--- src/rtl/pack_signed_serial_if.sv ---
// Purpose: handshake bundle for the byte-serial signed LEB128 encoder.
// Latency: n/a (wires only).
// Backpressure: in_valid/in_ready on the value side, out_valid/out_ready on the byte side.
// Ports: in_data/in_valid/in_ready (value in), out_byte/out_valid/out_ready/out_last/out_idx (bytes out).
interface pack_signed_serial_if #(
    parameter int N = 64
);
    localparam int MB   = N / 7 + 1;
    localparam int IDXW = $clog2(MB);

    logic [N-1:0]    in_data;
    logic            in_valid;
    logic            in_ready;
    logic [7:0]      out_byte;
    logic            out_valid;
    logic            out_ready;
    logic            out_last;
    logic [IDXW-1:0] out_idx;

    // master: value producer and byte sink (the environment around the encoder)
    modport master (
        output in_data, in_valid, out_ready,
        input  in_ready, out_byte, out_valid, out_last, out_idx
    );

    // slave: the encoder itself
    modport slave (
        input  in_data, in_valid, out_ready,
        output in_ready, out_byte, out_valid, out_last, out_idx
    );
endinterface

--- src/rtl/pack_signed_serial.sv ---
// Purpose: byte-serial minimal signed LEB128 encoder, LS chunk first, with last flag and byte index.
// Latency: first byte valid the cycle after input acceptance; k-byte value takes k cycles at full rate.
// Backpressure: bytes hold while out_ready=0; next value accepted in IDLE or on the last-byte handshake.
// Ports: clk, rst (sync, active-high); bus (slave modport) carries the value input and byte output channels.
module pack_signed_serial #(
    parameter int N = 64
) (
    input  logic                 clk,
    input  logic                 rst,
    pack_signed_serial_if.slave  bus
);
    localparam int MB   = N / 7 + 1;
    localparam int IDXW = $clog2(MB);

    typedef enum logic {IDLE, SEND} state_t;

    state_t          state, state_nxt;
    logic [N-1:0]    sr;
    logic [IDXW-1:0] idx;
    logic            last;
    logic            in_hs;
    logic            byte_hs;

    // Remaining value fits in the current 7-bit chunk once everything from
    // bit 6 upward is pure sign: the chunk's bit 6 then carries the sign.
    assign last    = (&sr[N-1:6]) | ~(|sr[N-1:6]);
    assign in_hs   = bus.in_valid & bus.in_ready;
    assign byte_hs = (state == SEND) & bus.out_ready;

    // State register
    always_ff @(posedge clk) begin
        if (rst) begin
            state <= IDLE;
        end else begin
            state <= state_nxt;
        end
    end

    // Next-state logic
    always_comb begin
        state_nxt = state;
        case (state)
            IDLE: if (bus.in_valid) state_nxt = SEND;
            SEND: if (bus.out_ready && last) state_nxt = bus.in_valid ? SEND : IDLE;
            default: state_nxt = IDLE;
        endcase
    end

    // Output logic. in_ready is the only output with a combinational input path
    // (from out_ready), which gives back-to-back values without a bubble.
    always_comb begin
        bus.in_ready  = 1'b0;
        bus.out_valid = 1'b0;
        bus.out_byte  = 8'h00;
        bus.out_last  = 1'b0;
        case (state)
            IDLE: bus.in_ready = 1'b1;
            SEND: begin
                bus.in_ready  = bus.out_ready & last;
                bus.out_valid = 1'b1;
                bus.out_byte  = {~last, sr[6:0]};
                bus.out_last  = last;
            end
            default: ;
        endcase
    end

    assign bus.out_idx = idx;

    // Shift register and byte index
    always_ff @(posedge clk) begin
        if (rst) begin
            sr  <= '0;
            idx <= '0;
        end else if (in_hs) begin
            sr  <= bus.in_data;
            idx <= '0;
        end else if (byte_hs && !last) begin
            sr  <= {{7{sr[N-1]}}, sr[N-1:7]};
            idx <= idx + IDXW'(1);
        end
    end

    // By the final possible byte position the register is fully sign-filled.
    a_terminates: assert property (@(posedge clk) disable iff (rst)
        ((state == SEND) && (idx == IDXW'(MB - 1))) |-> last);

endmodule

--- src/flat_wrapper.sv ---
// flat-port wrapper written by rule: the top's interface ports become plain ports
module pack_signed_serial_flat 
#(
    parameter int N = 64
)
  (clk, rst, bus_in_data, bus_in_valid, bus_out_ready, bus_in_ready, bus_out_byte, bus_out_valid, bus_out_last, bus_out_idx);
  pack_signed_serial_if #(.N(N)) bus_i ();
  input  logic clk;
  input  logic rst;
  input wire logic [$bits(bus_i.in_data)-1:0] bus_in_data;
  input wire logic [$bits(bus_i.in_valid)-1:0] bus_in_valid;
  input wire logic [$bits(bus_i.out_ready)-1:0] bus_out_ready;
  output wire logic [$bits(bus_i.in_ready)-1:0] bus_in_ready;
  output wire logic [$bits(bus_i.out_byte)-1:0] bus_out_byte;
  output wire logic [$bits(bus_i.out_valid)-1:0] bus_out_valid;
  output wire logic [$bits(bus_i.out_last)-1:0] bus_out_last;
  output wire logic [$bits(bus_i.out_idx)-1:0] bus_out_idx;
  assign bus_i.in_data = bus_in_data;
  assign bus_i.in_valid = bus_in_valid;
  assign bus_i.out_ready = bus_out_ready;
  assign bus_in_ready = bus_i.in_ready;
  assign bus_out_byte = bus_i.out_byte;
  assign bus_out_valid = bus_i.out_valid;
  assign bus_out_last = bus_i.out_last;
  assign bus_out_idx = bus_i.out_idx;
  pack_signed_serial #(.N(N)) u_core (.clk(clk), .rst(rst), .bus(bus_i));
endmodule
--- config.mk ---
export PLATFORM = asap7
export DESIGN_NAME = pack_signed_serial_flat
export DESIGN_NICKNAME = d
export VERILOG_FILES = /design/src/rtl/pack_signed_serial_if.sv /design/src/rtl/pack_signed_serial.sv /design/src/flat_wrapper.sv
export SDC_FILE = /design/constraint.sdc
export NUM_CORES = 1
export LEC_CHECK = 0
export ABC_AREA = 1
export BUFFER_PORTS_ARGS = -buffer_cell BUFx2_ASAP7_75t_R
export CORE_AREA = 0.5 0.5 15.5 15.7
export CORNER = TC
export CTS_CLUSTER_SIZE = 12
export DETAILED_ROUTE_END_ITERATION = 8
export DIE_AREA = 0 0 16 16.2
export GPL_TIMING_DRIVEN = 1
export PLACE_DENSITY = 0.57
export SKIP_LAST_GASP = 1
export SYNTH_ARGS = -nofsm -noshare
export SYNTH_HDL_FRONTEND = slang
export SYNTH_SLANG_ARGS = --single-unit
--- constraint.sdc ---
# times in ps, capacitances in fF
create_clock -name clk -period 340 [get_ports clk]
set_clock_uncertainty 15 [all_clocks]
set_input_delay 34 -clock clk [delete_from_list [all_inputs] [get_ports clk]]
set_output_delay 34 -clock clk [all_outputs]
set_load 5 [all_outputs]
# Word-level counts from Yosys, hierarchy flattened
# Cells that the tools add are included.
[classes]
add_sub_neg = 1
n_mux = 9
n_bitwise = 7
reduce_logical = 7
[ops]
columns = ["operator", "count"]
rows = [
  ["64-bit 2-to-1 mux", 1],
  ["63-bit 2-to-1 mux", 1],
  ["58-bit AND reduction", 1],
  ["58-bit OR reduction", 1],
  ["8-bit 2-to-1 mux", 1],
  ["4-bit by 1-bit adder with 4-bit output, second input constant", 1],
  ["1-bit 2-to-1 mux", 4],
  ["1-bit one-hot mux with 2 select lines", 2],
  ["1-bit bitwise AND", 3],
  ["1-bit NOT", 3],
  ["1-bit logical AND", 2],
  ["2-bit nonzero test", 1],
  ["2-bit OR reduction", 1],
  ["1-bit zero test", 1],
  ["1-bit bitwise OR", 1],
]
[totals]
register_bits = 69
output_inout_bits = 15
elab_cells = 28

# Longest topological paths before layout
# Gate-level depths: netlist of run 1.
[depth]
ltp_word = 7
mapped_depth = 13
depth_no_buf = 12

# Worst setup path after synthesis of run 1
# OpenSTA, ideal clock, no wires.
[synth_timing]
kind = "register -> register"
from = "register u_core.sr[42]"
to = "register u_core.sr[10]"
setup_time_ps = 21.5
arrival_time_ps = 317.0
required_time_ps = 303.5
path_slack_ps = -13.5
path_stages_with_launch = 13
synth_period_minus_slack_ps = 353.5
path_cell_list = "DFFHQNx1 -> NAND2x1 -> NOR2x1 -> NAND2x1 -> NOR2x1 -> AND2x2 -> NAND2x1 -> NAND3x1 -> NOR2x1 -> BUFx3 -> BUFx2 -> AOI22x1 -> AOI21x1"
[synth_between]
elab_chain_cells = 7
elab_cells_between_ends = 11
cone_classes = "mux (2); bitwise (4); reduce/logical (5)"
[synth_rtl]
columns = ["element", "line", "source"]
rows = [
  ["start, declared", "pack_signed_serial.sv:18", "logic [N-1:0] sr;"],
  ["start signal, assigned", "pack_signed_serial.sv:76", "sr <= bus.in_data;"],
  ["start signal, assigned", "pack_signed_serial.sv:79", "sr <= {{7{sr[N-1]}}, sr[N-1:7]};"],
  ["58-bit OR reduction", "pack_signed_serial.sv:26", "assign last = (&sr[N-1:6]) | ~(|sr[N-1:6]);"],
  ["1-bit NOT", "pack_signed_serial.sv:26", ""],
  ["1-bit bitwise OR (*)", "pack_signed_serial.sv:26", ""],
  ["1-bit bitwise AND", "pack_signed_serial.sv:59", "bus.in_ready = bus.out_ready & last;"],
  ["1-bit one-hot mux with 2 select lines", "pack_signed_serial.sv:56", "case (state)"],
  ["1-bit bitwise AND", "pack_signed_serial.sv:27", "assign in_hs = bus.in_valid & bus.in_ready;"],
  ["64-bit 2-to-1 mux or 2-bit nonzero test (tied branches)", "-", ""],
]
# Every way passes the cells marked *; elsewhere a longest branch is shown, timed or not. The select of a mux whose other input is x is not followed.
# A chain may end at the register's enable or synchronous reset.

# Worst setup path in the final report of run 1
[layout_timing]
from = "register u_core.sr[58]"
to = "register u_core.sr[31]"
# The elaborated chain is that of the path after synthesis.

==> impl_results.rst, run 1 <==
.. list-table::
   :header-rows: 1

   * - Metric
     - Value
   * - Outcome
     - complete, but fails checks
   * - Violations in the final reports
     - setup timing
   * - I/O pin total
     - 83
   * - Transition at the pin with the smallest max-transition slack
     - 144 ps
   * - M4 wire len
     - 102 um
   * - Worst Setup Path Type
     - reg2reg
   * - Number of warning messages in the yosys log
     - 1
   * - Post-detailed-route via-to-cell ratio
     - 5.86
   * - Unrepaired setup endpoints after global routing
     - true
   * - Post-detailed-routing wire length
     - 1520 um
   * - Cell breakdown of the critical path
     - NOR2x1 -> NAND2x1 -> NOR2x1 -> AND2x2 -> NAND2x1 -> NOR2x1 -> OAI21x1 -> BUFx3 -> AOI21x1 -> NOR2x2 -> BUFx6f -> BUFx12f -> NAND2x1 -> AOI21x1
   * - Net count reported at finish
     - 859
   * - Critical path endpoint category
     - flip-flop
   * - Largest net degree at the start of global routing
     - 57
   * - WL M3
     - 734 um
   * - Synthesized netlist cell count
     - 541
   * - IO buf count
     - 82
   * - Post-synthesis compound-gate area fraction
     - 28.6%
   * - DRT iter0 DRCs
     - 52
   * - Largest fanout on the critical path
     - 11
   * - Pins Over Slew Limit
     - 0
   * - Core box area
     - 226 um^2
   * - Post-placement worst setup slack
     - -19.1 ps
   * - Average wire length per cell after detail routing
     - 1.67 um
   * - Number of sinks on the clock net
     - 69
   * - Part of the Yosys area used for sequential elements
     - 31.7%
   * - Synthesized area
     - 63.6 um^2
   * - M2 WL
     - 649 um
   * - Ant. Diodes
     - 0
   * - Y dimension of the die
     - 16.2 um
   * - Leak pwr
     - 80.4 nW
   * - Remaining max-slew budget at the tightest pin
     - 55.1%
   * - Via Count
     - 5318
   * - Largest family of logic cells by synthesized area
     - simple AND/OR/NAND/NOR gates
   * - Buffer levels on the longest clock path
     - 2
   * - PwrDens
     - 7220 nW/um^2
   * - Max VDD drop
     - 2.16 mV
   * - GR Overflow Total
     - 0
   * - Setup TNS
     - -1638 ps
   * - Global routing usage summed across all routing layers
     - 7.12%
   * - Final Hold Vio Count
     - 0
   * - Synthesized netlist net count
     - 609
   * - Mean cell area of the mapped netlist
     - 0.117 um^2
   * - Final cell utilization of the core
     - 40.3%
   * - Worst path required time
     - 374 ps
   * - TritonCTS Buffers
     - 9
   * - Placer's final routability congestion estimate
     - 0.557
   * - Register bit total from synthesis
     - 69
   * - Total buffers and inverters traversed by the critical path
     - 3
   * - Number of fill cells
     - 1171
   * - Global-route wire length before repair
     - 2370 um
   * - Max Freq
     - 2660 MHz
   * - Time the final worst path needs with I/O delays and setup
     - 376 ps
   * - Setup slack after layout
     - -36.5 ps
   * - Distinct cells, synth
     - 18
   * - Synthesized-area fraction occupied by and/or/nand/nor cells
     - 30.8%
   * - Relative area change from synthesis to final layout
     - 43.4%
   * - Slowest library cell on the worst path
     - DFFHQNx1
   * - Post-layout total power
     - 0.658 mW
   * - Number of remaining DRC errors
     - 0
   * - Clock transition time at the flip-flop clock pins of the worst setup and hold paths
     - 26 ps
   * - Die Span X
     - 16 um
   * - Drt first pass iters
     - 2
   * - Via count of the first global-routing pass
     - 5154
   * - Post-synthesis share of cell area spent on xor and xnor gates
     - 0.505%
   * - Final Cell Area
     - 91.2 um^2
   * - Family with the most delay on the worst path
     - simple AND/OR/NAND/NOR gates
   * - Hold Path Class
     - in2reg
   * - Worst path max stage delay
     - 66 ps
   * - # rows
     - 56
   * - Setup-violating endpoint count in the final report
     - 71
   * - Kind of launch point of the worst setup path
     - flip-flop
   * - Data arrival time at the worst-slack endpoint
     - 410 ps
   * - Cell area after placement
     - 75.6 um^2
   * - Worst-skew pair later-pin latency
     - 65 ps
   * - Detailed Place HPWL
     - 1110 um
   * - Max Cap Viol
     - 0
   * - CTS tree
     - done
   * - Final Cycle Share
     - 111%
   * - Remaining number of nets flagged by the antenna check after routing
     - 0
   * - CTS root buffer
     - BUFx4
   * - H-Tree Level Count
     - 3
   * - Proportion of layout cells with a drive suffix above 1
     - 43.3%
   * - Arithmetic-cell share of the synthesized area counting full adders, half adders and majority gates
     - 0%
   * - Initial standard-cell utilization of the core
     - 28.1%
   * - Area enclosed by the die boundary
     - 259 um^2
-- per-layer routing --
metal  GRT usage [%]  up-vias  share of wire, %
M2              16.8     2828                43
M1                 -     2225                 -
M3              14.0      218                48
M6                 0        0                 0
M4              2.15       47               6.7
M5              1.65        0               2.0
M7                 0        -                 0
-- cell families after synthesis --
kind of cell              after synthesis
AOI/OAI and AO/OA                     147
xor gates and xnor gates                2
buffers and inverters                 103
DFF                                    69
and+or+nand+nor                       220
-- cells in the final DEF, fill, tap and decap left out, types with 4 or more instances in the layout --
cell type	count
OA21x2	22
NOR2x1	81
NAND2x1	93
NAND2x2	16
BUFx12f	10
BUFx2	196
NOR2x2	4
DFFHQNx1	69
AOI22x1	47
OAI21x1	12
BUFx3	39
AOI21x1	65
BUFx4	9
AND2x2	17
BUFx6f	19
INVx1	75
-- Yosys cell counts --
master	instances	share of area, %
AND3x1	2	0.28
OR3x1	2	0.28
AO21x1	1	0.14
BUFx3	4	0.55
AND2x2	18	2.5
OAI21x1	12	2.2
XOR2x2	2	0.50
DFFHQNx1	69	32
INVx1	76	5.2
NOR3x1	1	0.25
NOR2x1	84	12
NOR2x2	1	0.23
AOI22x1	47	11
NAND2x1	109	15
AOI21x1	65	12
OA21x2	22	3.5
NAND3x1	3	0.76
BUFx2	23	2.6
-- repair_timing --
action / in CTS / in global routing
setup buffers: 12 / 7
hold endpoints to repair: 66 / 0
resized for setup: 27 / 37
hold buffers: 114 / 0
cloned: 4 / 4
endpoints found under the setup margin: 70 / 71
pin swaps: 22 / 15
-- power breakdown --
part / switching [mW] / total (mW) / internal (mW)
combinational: 0.103 / 0.201 / 0.0975
clock: 0.0930 / 0.183 / 0.0896
sequential: 0.0163 / 0.275 / 0.258
total: 0.213 / 0.658 / 0.445
-- sequential cells by signal, indices dropped and copies added, names as in the netlist --
name                flops
u_core.bus.out_idx      4
u_core.sr              64
u_core.state            1
-- worst paths after layout --
kind | from | to | slack [ps] | depth (start not counted)
max reg2reg | u_core.sr[58] | u_core.sr[31] | -36 | 14
min reg2reg | u_core.bus.out_idx[1] | u_core.bus.out_idx[1] | 50 | 1
max | u_core.sr[58] | u_core.sr[31] | -36 | 14
min | bus_in_data[55] | u_core.sr[55] | 5 | 5
-- tightest hold or removal path: stages --
cell     delay (ps)
BUFx2            15
BUFx2            17
BUFx2            18
AOI22x1          10
AOI21x1           9
-- area by class of cell --
class	instances	area, um^2	share of cell area [%]
multi-input cells	369	39.2	43.1
repair buffers	266	23.3	25.6
flip-flops and latches	69	20.1	22.1
inverters	76	3.34	3.66
well taps	112	3.27	3.58
clock buffers	12	1.53	1.68
clock inverters	4	0.321	0.352
-- through the flow --
| stage | hold WS [ps] | instances |
|---|---|---|
| finish | 5.19 | 908 |
| global route | 1.48 | 908 |
| CTS | 3.57 | 899 |
| detailed placement | 44.4 | 754 |
| global placement | 44.2 | 754 |
| floorplan | 25.3 | 541 |
Note: power is estimated with default switching activity, not from simulation.
==> run 2: changes to the inputs <==
--- a/config.mk
+++ b/config.mk
@@ -7,13 +7,13 @@
 export LEC_CHECK = 0
 export ABC_AREA = 1
 export BUFFER_PORTS_ARGS = -buffer_cell BUFx2_ASAP7_75t_R
-export CORE_AREA = 0.5 0.5 15.5 15.7
+export CORE_AREA = 0.5 0.5 15.2 15.4
 export CORNER = TC
 export CTS_CLUSTER_SIZE = 12
 export DETAILED_ROUTE_END_ITERATION = 8
-export DIE_AREA = 0 0 16 16.2
+export DIE_AREA = 0 0 15.7 15.9
 export GPL_TIMING_DRIVEN = 1
-export PLACE_DENSITY = 0.57
+export PLACE_DENSITY = 0.59
 export SKIP_LAST_GASP = 1
 export SYNTH_ARGS = -nofsm -noshare
 export SYNTH_HDL_FRONTEND = slang
==> impl_results.rst, run 2 (same netlist as run 1, synthesis figures left out) <==
.. list-table::
   :header-rows: 1

   * - Metric
     - Value
   * - Clock transition time at the flip-flop clock pins of the worst setup and hold paths
     - 22 ps
   * - Initial standard-cell utilization of the core
     - 29.2%
   * - Y dimension of the die
     - 15.9 um
   * - Final Cycle Share
     - 107%
   * - Worst-skew pair later-pin latency
     - 63 ps
   * - Cell breakdown of the critical path
     - BUFx3 -> NOR2x1 -> AND3x1 -> NAND2x1 -> NOR2x1 -> NAND2x1 -> NAND3x1 -> BUFx3 -> INVx3 -> BUFx6f
   * - Post-detailed-route via-to-cell ratio
     - 5.83
   * - Transition at the pin with the smallest max-transition slack
     - 127 ps
   * - Number of fill cells
     - 1089
   * - Top library cells by usage in the layout, fill and taps aside
     - BUFx2, NOR2x1, INVx1, DFFHQNx1, NAND2x1
   * - Largest fanout on the critical path
     - 4
   * - TritonCTS Buffers
     - 9
   * - Most common cell after layout, fill and taps aside
     - BUFx2
   * - Slowest library cell on the worst path
     - DFFHQNx1
   * - Proportion of layout cells with a drive suffix above 1
     - 47.1%
   * - Register-to-register setup slack
     - -23 ps
   * - DRT iter0 DRCs
     - 87
   * - Post-detailed-routing wire length
     - 1570 um
   * - Hold-critical path depth
     - 5
   * - Unrepaired setup endpoints after global routing
     - true
   * - Leak pwr
     - 85.3 nW
   * - Max Freq
     - 2740 MHz
   * - Critical path endpoint category
     - output port
   * - CTS root buffer
     - BUFx4
   * - Setup-violating endpoint count in the final report
     - 65
   * - Global routing usage summed across all routing layers
     - 7.52%
   * - Average wire length per cell after detail routing
     - 1.72 um
   * - Net count reported at finish
     - 870
   * - Family with the most delay on the worst path
     - simple AND/OR/NAND/NOR gates
   * - Largest net degree at the start of global routing
     - 30
   * - Worst Setup Path Type
     - reg2out
   * - Hold Crit Endpoint
     - u_core.sr[49]
   * - Time the final worst path needs with I/O delays and setup
     - 364 ps
   * - Remaining max-slew budget at the tightest pin
     - 60.5%
   * - Data arrival time at the worst-slack endpoint
     - 315 ps
   * - Die Span X
     - 15.7 um
   * - Remaining number of nets flagged by the antenna check after routing
     - 0
   * - Area of the multi-input gates
     - 40.6 um^2
   * - Pins Over Slew Limit
     - 0
   * - Hold Path Class
     - in2reg
   * - Flip-flop count of the largest register, all copies and words added
     - 64
   * - I/O pin total
     - 83
   * - Drt first pass iters
     - 3
   * - Relative area change from synthesis to final layout
     - 48.7%
   * - Area occupied by registers
     - 20.1 um^2
   * - CTS tree
     - done
   * - Hold wc startpoint
     - bus_in_data[49]
   * - Setup slack after layout
     - -24.4 ps
   * - Violations in the final reports
     - setup timing
   * - Ant. Diodes
     - 0
   * - Largest Register
     - u_core.sr
   * - Placer's final routability congestion estimate
     - 0.551
   * - PwrDens
     - 7020 nW/um^2
   * - Via Count
     - 5332
   * - Max Cap Viol
     - 0
   * - Final Hold Vio Count
     - 0
   * - Number of sinks on the clock net
     - 69
   * - Cell area after placement
     - 74.6 um^2
   * - Outcome
     - complete, but fails checks
   * - Kind of launch point of the worst setup path
     - flip-flop
   * - Worst r2r dst
     - u_core.sr[37]
   * - Cell depth of the worst flop-to-flop path
     - 13
   * - Final Cell Area
     - 94.5 um^2
   * - GR Overflow Total
     - 0
   * - Number of remaining DRC errors
     - 0
   * - Startpoint of the worst-slack reg-to-reg timing path
     - u_core.sr[41]
   * - IO buf count
     - 82
   * - Final hold slack
     - 8.59 ps
   * - H-Tree Level Count
     - 3
   * - Buffer levels on the longest clock path
     - 2
   * - Global-route wire length before repair
     - 2390 um
   * - Core box area
     - 217 um^2
   * - Worst path required time
     - 291 ps
   * - Worst setup path start
     - u_core.sr[41]
   * - Max VDD drop
     - 2.35 mV
   * - Total buffers and inverters traversed by the critical path
     - 4
   * - Detailed Place HPWL
     - 1110 um
   * - Via count of the first global-routing pass
     - 5256
   * - Area enclosed by the die boundary
     - 250 um^2
   * - # rows
     - 55
   * - Worst path max stage delay
     - 66 ps
[run 2: where the power goes]
part	leakage [nW]	switching [mW]	internal, mW	total [mW]
Clock	2.03	0.0821	0.0856	0.168
Sequential	15.5	0.0163	0.258	0.275
Combinational	67.8	0.112	0.109	0.220
Total	85.3	0.210	0.453	0.663
[run 2: worst reg2reg max path, stage by stage (launching register included)]
cell and delay (ps):
DFFHQNx1 66, BUFx3 29, NOR2x1 11, AND3x1 27, NAND2x1 11, NOR2x1 12, NAND2x1 14, NAND3x1 28
NOR2x2 28, NOR2x2 32, BUFx6f 30, BUFx12f 19, NAND2x1 15, AOI21x1 11
[run 2: per-stage QoR]
stage	util (%)	power (mW)	instances	setup TNS, ps	setup WS [ps]
after floorplan	-	0.394	541	-65.4	-1.61
after CTS	40.2	0.630	890	-833	-25.8
final	43.5	0.663	915	-979	-24.4
after detailed placement	34.4	0.434	745	-563	-12.4
after global placement	34.4	0.433	745	-242	-7.63
after global routing	43.5	0.683	915	-1849	-41.8
[run 2: final cells by class]
class	instances	area share (%)
clock buffers	14	1.73
flip-flops and latches	69	21.3
well taps	110	3.39
inverters	76	3.55
repair buffers	277	27.0
multi-input cells	369	43.0
[run 2: timing repair]
item	4_1_cts	5_1_grt
hold endpoints to repair	66	0
setup buffers	12	21
hold buffers	116	0
gates cloned	3	9
endpoints found under the setup margin	68	71
resized for setup	30	94
pin swaps	19	49
[run 2: how the worst max path moves through the flow]
stage                            endpoint  slack [ps]  cells after the start
after floorplan             u_core.sr[57]          -2                     12
after global placement      u_core.sr[59]          -8                     11
after detailed placement    u_core.sr[21]         -12                     11
after CTS                    bus_in_ready         -26                     10
after global routing         bus_in_ready         -42                     11
final                     bus_out_byte[7]         -24                     10
[run 2: layer usage]
metal / GRT usage (%) / vias to the layer above / wire, um
M2: 17.0 / 2832 / 645
M5: 2.11 / 0 / 37
M3: 15.5 / 205 / 789
M7: 0 / - / 0
M4: 1.78 / 50 / 100
M1: - / 2245 / -
M6: 0 / 0 / 0
==> run 3: changes to the inputs <==
--- a/config.mk
+++ b/config.mk
@@ -6,13 +6,14 @@
 export NUM_CORES = 1
 export LEC_CHECK = 0
 export ABC_AREA = 1
-export BUFFER_PORTS_ARGS = -buffer_cell BUFx2_ASAP7_75t_R
+export BUFFER_PORTS_ARGS = -buffer_cell BUFx4_ASAP7_75t_R
 export CORE_AREA = 0.5 0.5 15.2 15.4
 export CORNER = TC
 export CTS_CLUSTER_SIZE = 12
 export DETAILED_ROUTE_END_ITERATION = 8
 export DIE_AREA = 0 0 15.7 15.9
 export GPL_TIMING_DRIVEN = 1
+export MAX_ROUTING_LAYER = M5
 export PLACE_DENSITY = 0.59
 export SKIP_LAST_GASP = 1
 export SYNTH_ARGS = -nofsm -noshare
==> impl_results.rst, run 3 (same netlist as run 1, synthesis figures left out) <==
.. list-table::
   :header-rows: 1

   * - Metric
     - Value
   * - Post-detailed-route via-to-cell ratio
     - 5.81
   * - Total buffers and inverters traversed by the critical path
     - 2
   * - TritonCTS Buffers
     - 9
   * - Post-detailed-routing wire length
     - 1430 um
   * - Remaining max-slew budget at the tightest pin
     - 59.6%
   * - Via Count
     - 5127
   * - Cell breakdown of the critical path
     - NOR2x1 -> NAND2x1 -> NOR2x1 -> AND2x2 -> NAND2x1 -> NOR2x1 -> OAI21x1 -> BUFx3 -> AOI21x1 -> NOR2x2 -> BUFx12f -> NAND2x1 -> AOI21x1
   * - Number of remaining DRC errors
     - 0
   * - Final Cycle Share
     - 108%
   * - Number of sinks on the clock net
     - 69
   * - Average wire length per cell after detail routing
     - 1.62 um
   * - Die Span X
     - 15.7 um
   * - Family with the most delay on the worst path
     - simple AND/OR/NAND/NOR gates
   * - Remaining number of nets flagged by the antenna check after routing
     - 0
   * - Final cell utilization of the core
     - 41.1%
   * - I/O pin total
     - 83
   * - Most common cell after layout, fill and taps aside
     - BUFx2
   * - DRT iter0 DRCs
     - 94
   * - Largest Register
     - u_core.sr
   * - Post-placement worst setup slack
     - -6.63 ps
   * - Critical path endpoint category
     - flip-flop
   * - Worst path required time
     - 374 ps
   * - Core box area
     - 217 um^2
   * - Proportion of layout cells with a drive suffix above 1
     - 39.5%
   * - Setup slack after layout
     - -26.6 ps
   * - Final Hold Vio Count
     - 0
   * - Global routing usage summed across all routing layers
     - 9.34%
   * - Max Freq
     - 2730 MHz
   * - Worst-skew pair later-pin latency
     - 64 ps
   * - Buffer levels on the longest clock path
     - 2
   * - Leak pwr
     - 78.6 nW
   * - Y dimension of the die
     - 15.9 um
   * - Placed cell count
     - 735
   * - CTS root buffer
     - BUFx4
   * - Net count reported at finish
     - 835
   * - H-Tree Level Count
     - 3
   * - Placer's final routability congestion estimate
     - 0.587
   * - Largest fanout on the critical path
     - 20
   * - Top library cells by usage in the layout, fill and taps aside
     - BUFx2, NAND2x1, BUFx4, NOR2x1, INVx1
   * - Largest net degree at the start of global routing
     - 35
   * - Transition at the pin with the smallest max-transition slack
     - 129 ps
   * - Final cell count without fillers
     - 882
   * - # rows
     - 55
   * - Ant. Diodes
     - 0
   * - Worst Setup Path Type
     - reg2reg
   * - Relative area change from synthesis to final layout
     - 40.6%
   * - Worst path max stage delay
     - 65 ps
   * - Post-layout total power
     - 0.651 mW
   * - Pins Over Slew Limit
     - 0
   * - Initial standard-cell utilization of the core
     - 29.2%
   * - Unrepaired setup endpoints after global routing
     - true
   * - Via count of the first global-routing pass
     - 4992
   * - Hold Path Class
     - in2reg
   * - Clock transition time at the flip-flop clock pins of the worst setup and hold paths
     - 23 ps
   * - Time the final worst path needs with I/O delays and setup
     - 367 ps
   * - Max VDD drop
     - 2.24 mV
   * - Drt first pass iters
     - 3
   * - CTS tree
     - done
   * - Flip-flop count of the largest register, all copies and words added
     - 64
   * - Setup-violating endpoint count in the final report
     - 66
   * - Max Cap Viol
     - 0
   * - Area enclosed by the die boundary
     - 250 um^2
   * - Violations in the final reports
     - setup timing
   * - Data arrival time at the worst-slack endpoint
     - 401 ps
   * - GR Overflow Total
     - 0
   * - Setup TNS
     - -1236 ps
   * - PwrDens
     - 7290 nW/um^2
   * - Detailed Place HPWL
     - 1110 um
   * - IO buf count
     - 82
   * - Slowest library cell on the worst path
     - DFFHQNx1
   * - Outcome
     - complete, but fails checks
   * - Global-route wire length before repair
     - 2240 um
   * - Kind of launch point of the worst setup path
     - flip-flop
## run 3: layer usage
| metal | GRT usage [%] | vias to the layer above | wire length, um |
|---|---|---|---|
| M3 | 14.3 | 195 | 696 |
| M6 | - | 0 | 0 |
| M4 | 1.54 | 52 | 82 |
| M1 | - | 2177 | - |
| M2 | 16.8 | 2703 | 606 |
| M7 | - | - | 0 |
| M5 | 2.30 | 0 | 39 |
## run 3: tightest hold or removal path: cells and delay by family
| family | cells | cell delay, ps |
|---|---|---|
| AO/OA/AOI/OAI | 2 | 22 |
| buffers and inverters | 2 | 39 |
## run 3: report_power, final
group	leakage, nW	switching [mW]	internal, mW
registers	15.5	0.0162	0.258
clock network	2.48	0.0861	0.101
logic	60.7	0.0958	0.0936
total	78.6	0.198	0.453
## run 3: final timing paths
check | cells past startpoint | slack, ps | from | end
max | 13 | -27 | u_core.sr[51] | u_core.sr[25]
min | 4 | 4 | bus_in_data[9] | u_core.sr[9]
max reg2reg | 13 | -27 | u_core.sr[51] | u_core.sr[25]
min reg2reg | 1 | 51 | u_core.bus.out_idx[1] | u_core.bus.out_idx[1]
## run 3: area by class of cell
| cell class | count | area (um^2) |
|---|---|---|
| tap | 110 | 3.21 |
| timing repair buffer | 242 | 22.5 |
| sequential | 69 | 20.1 |
| inverter | 76 | 3.34 |
| fill | 1115 | 128 |
| clock inverter | 1 | 0.0729 |
| multi-input combinational | 369 | 38.3 |
| clock buffer | 15 | 1.88 |
## run 3: repair_timing
item / in CTS / in global routing
pin swaps: 30 / 9
resized for setup: 15 / 6
cloned: 0 / 2
endpoints found under the hold margin: 65 / 6
hold buffers: 106 / 6
setup buffers: 11 / 6
endpoints found under the setup margin: 69 / 71
## run 3: per-stage QoR
step / area (um^2) / hold slack [ps]
floorplan: 63.9 / 25.3
global placement: 76.5 / 49.1
detailed placement: 76.5 / 51.2
CTS: 87.9 / 0.0702
global route: 89.4 / 0.0821
finish: 89.4 / 4.35
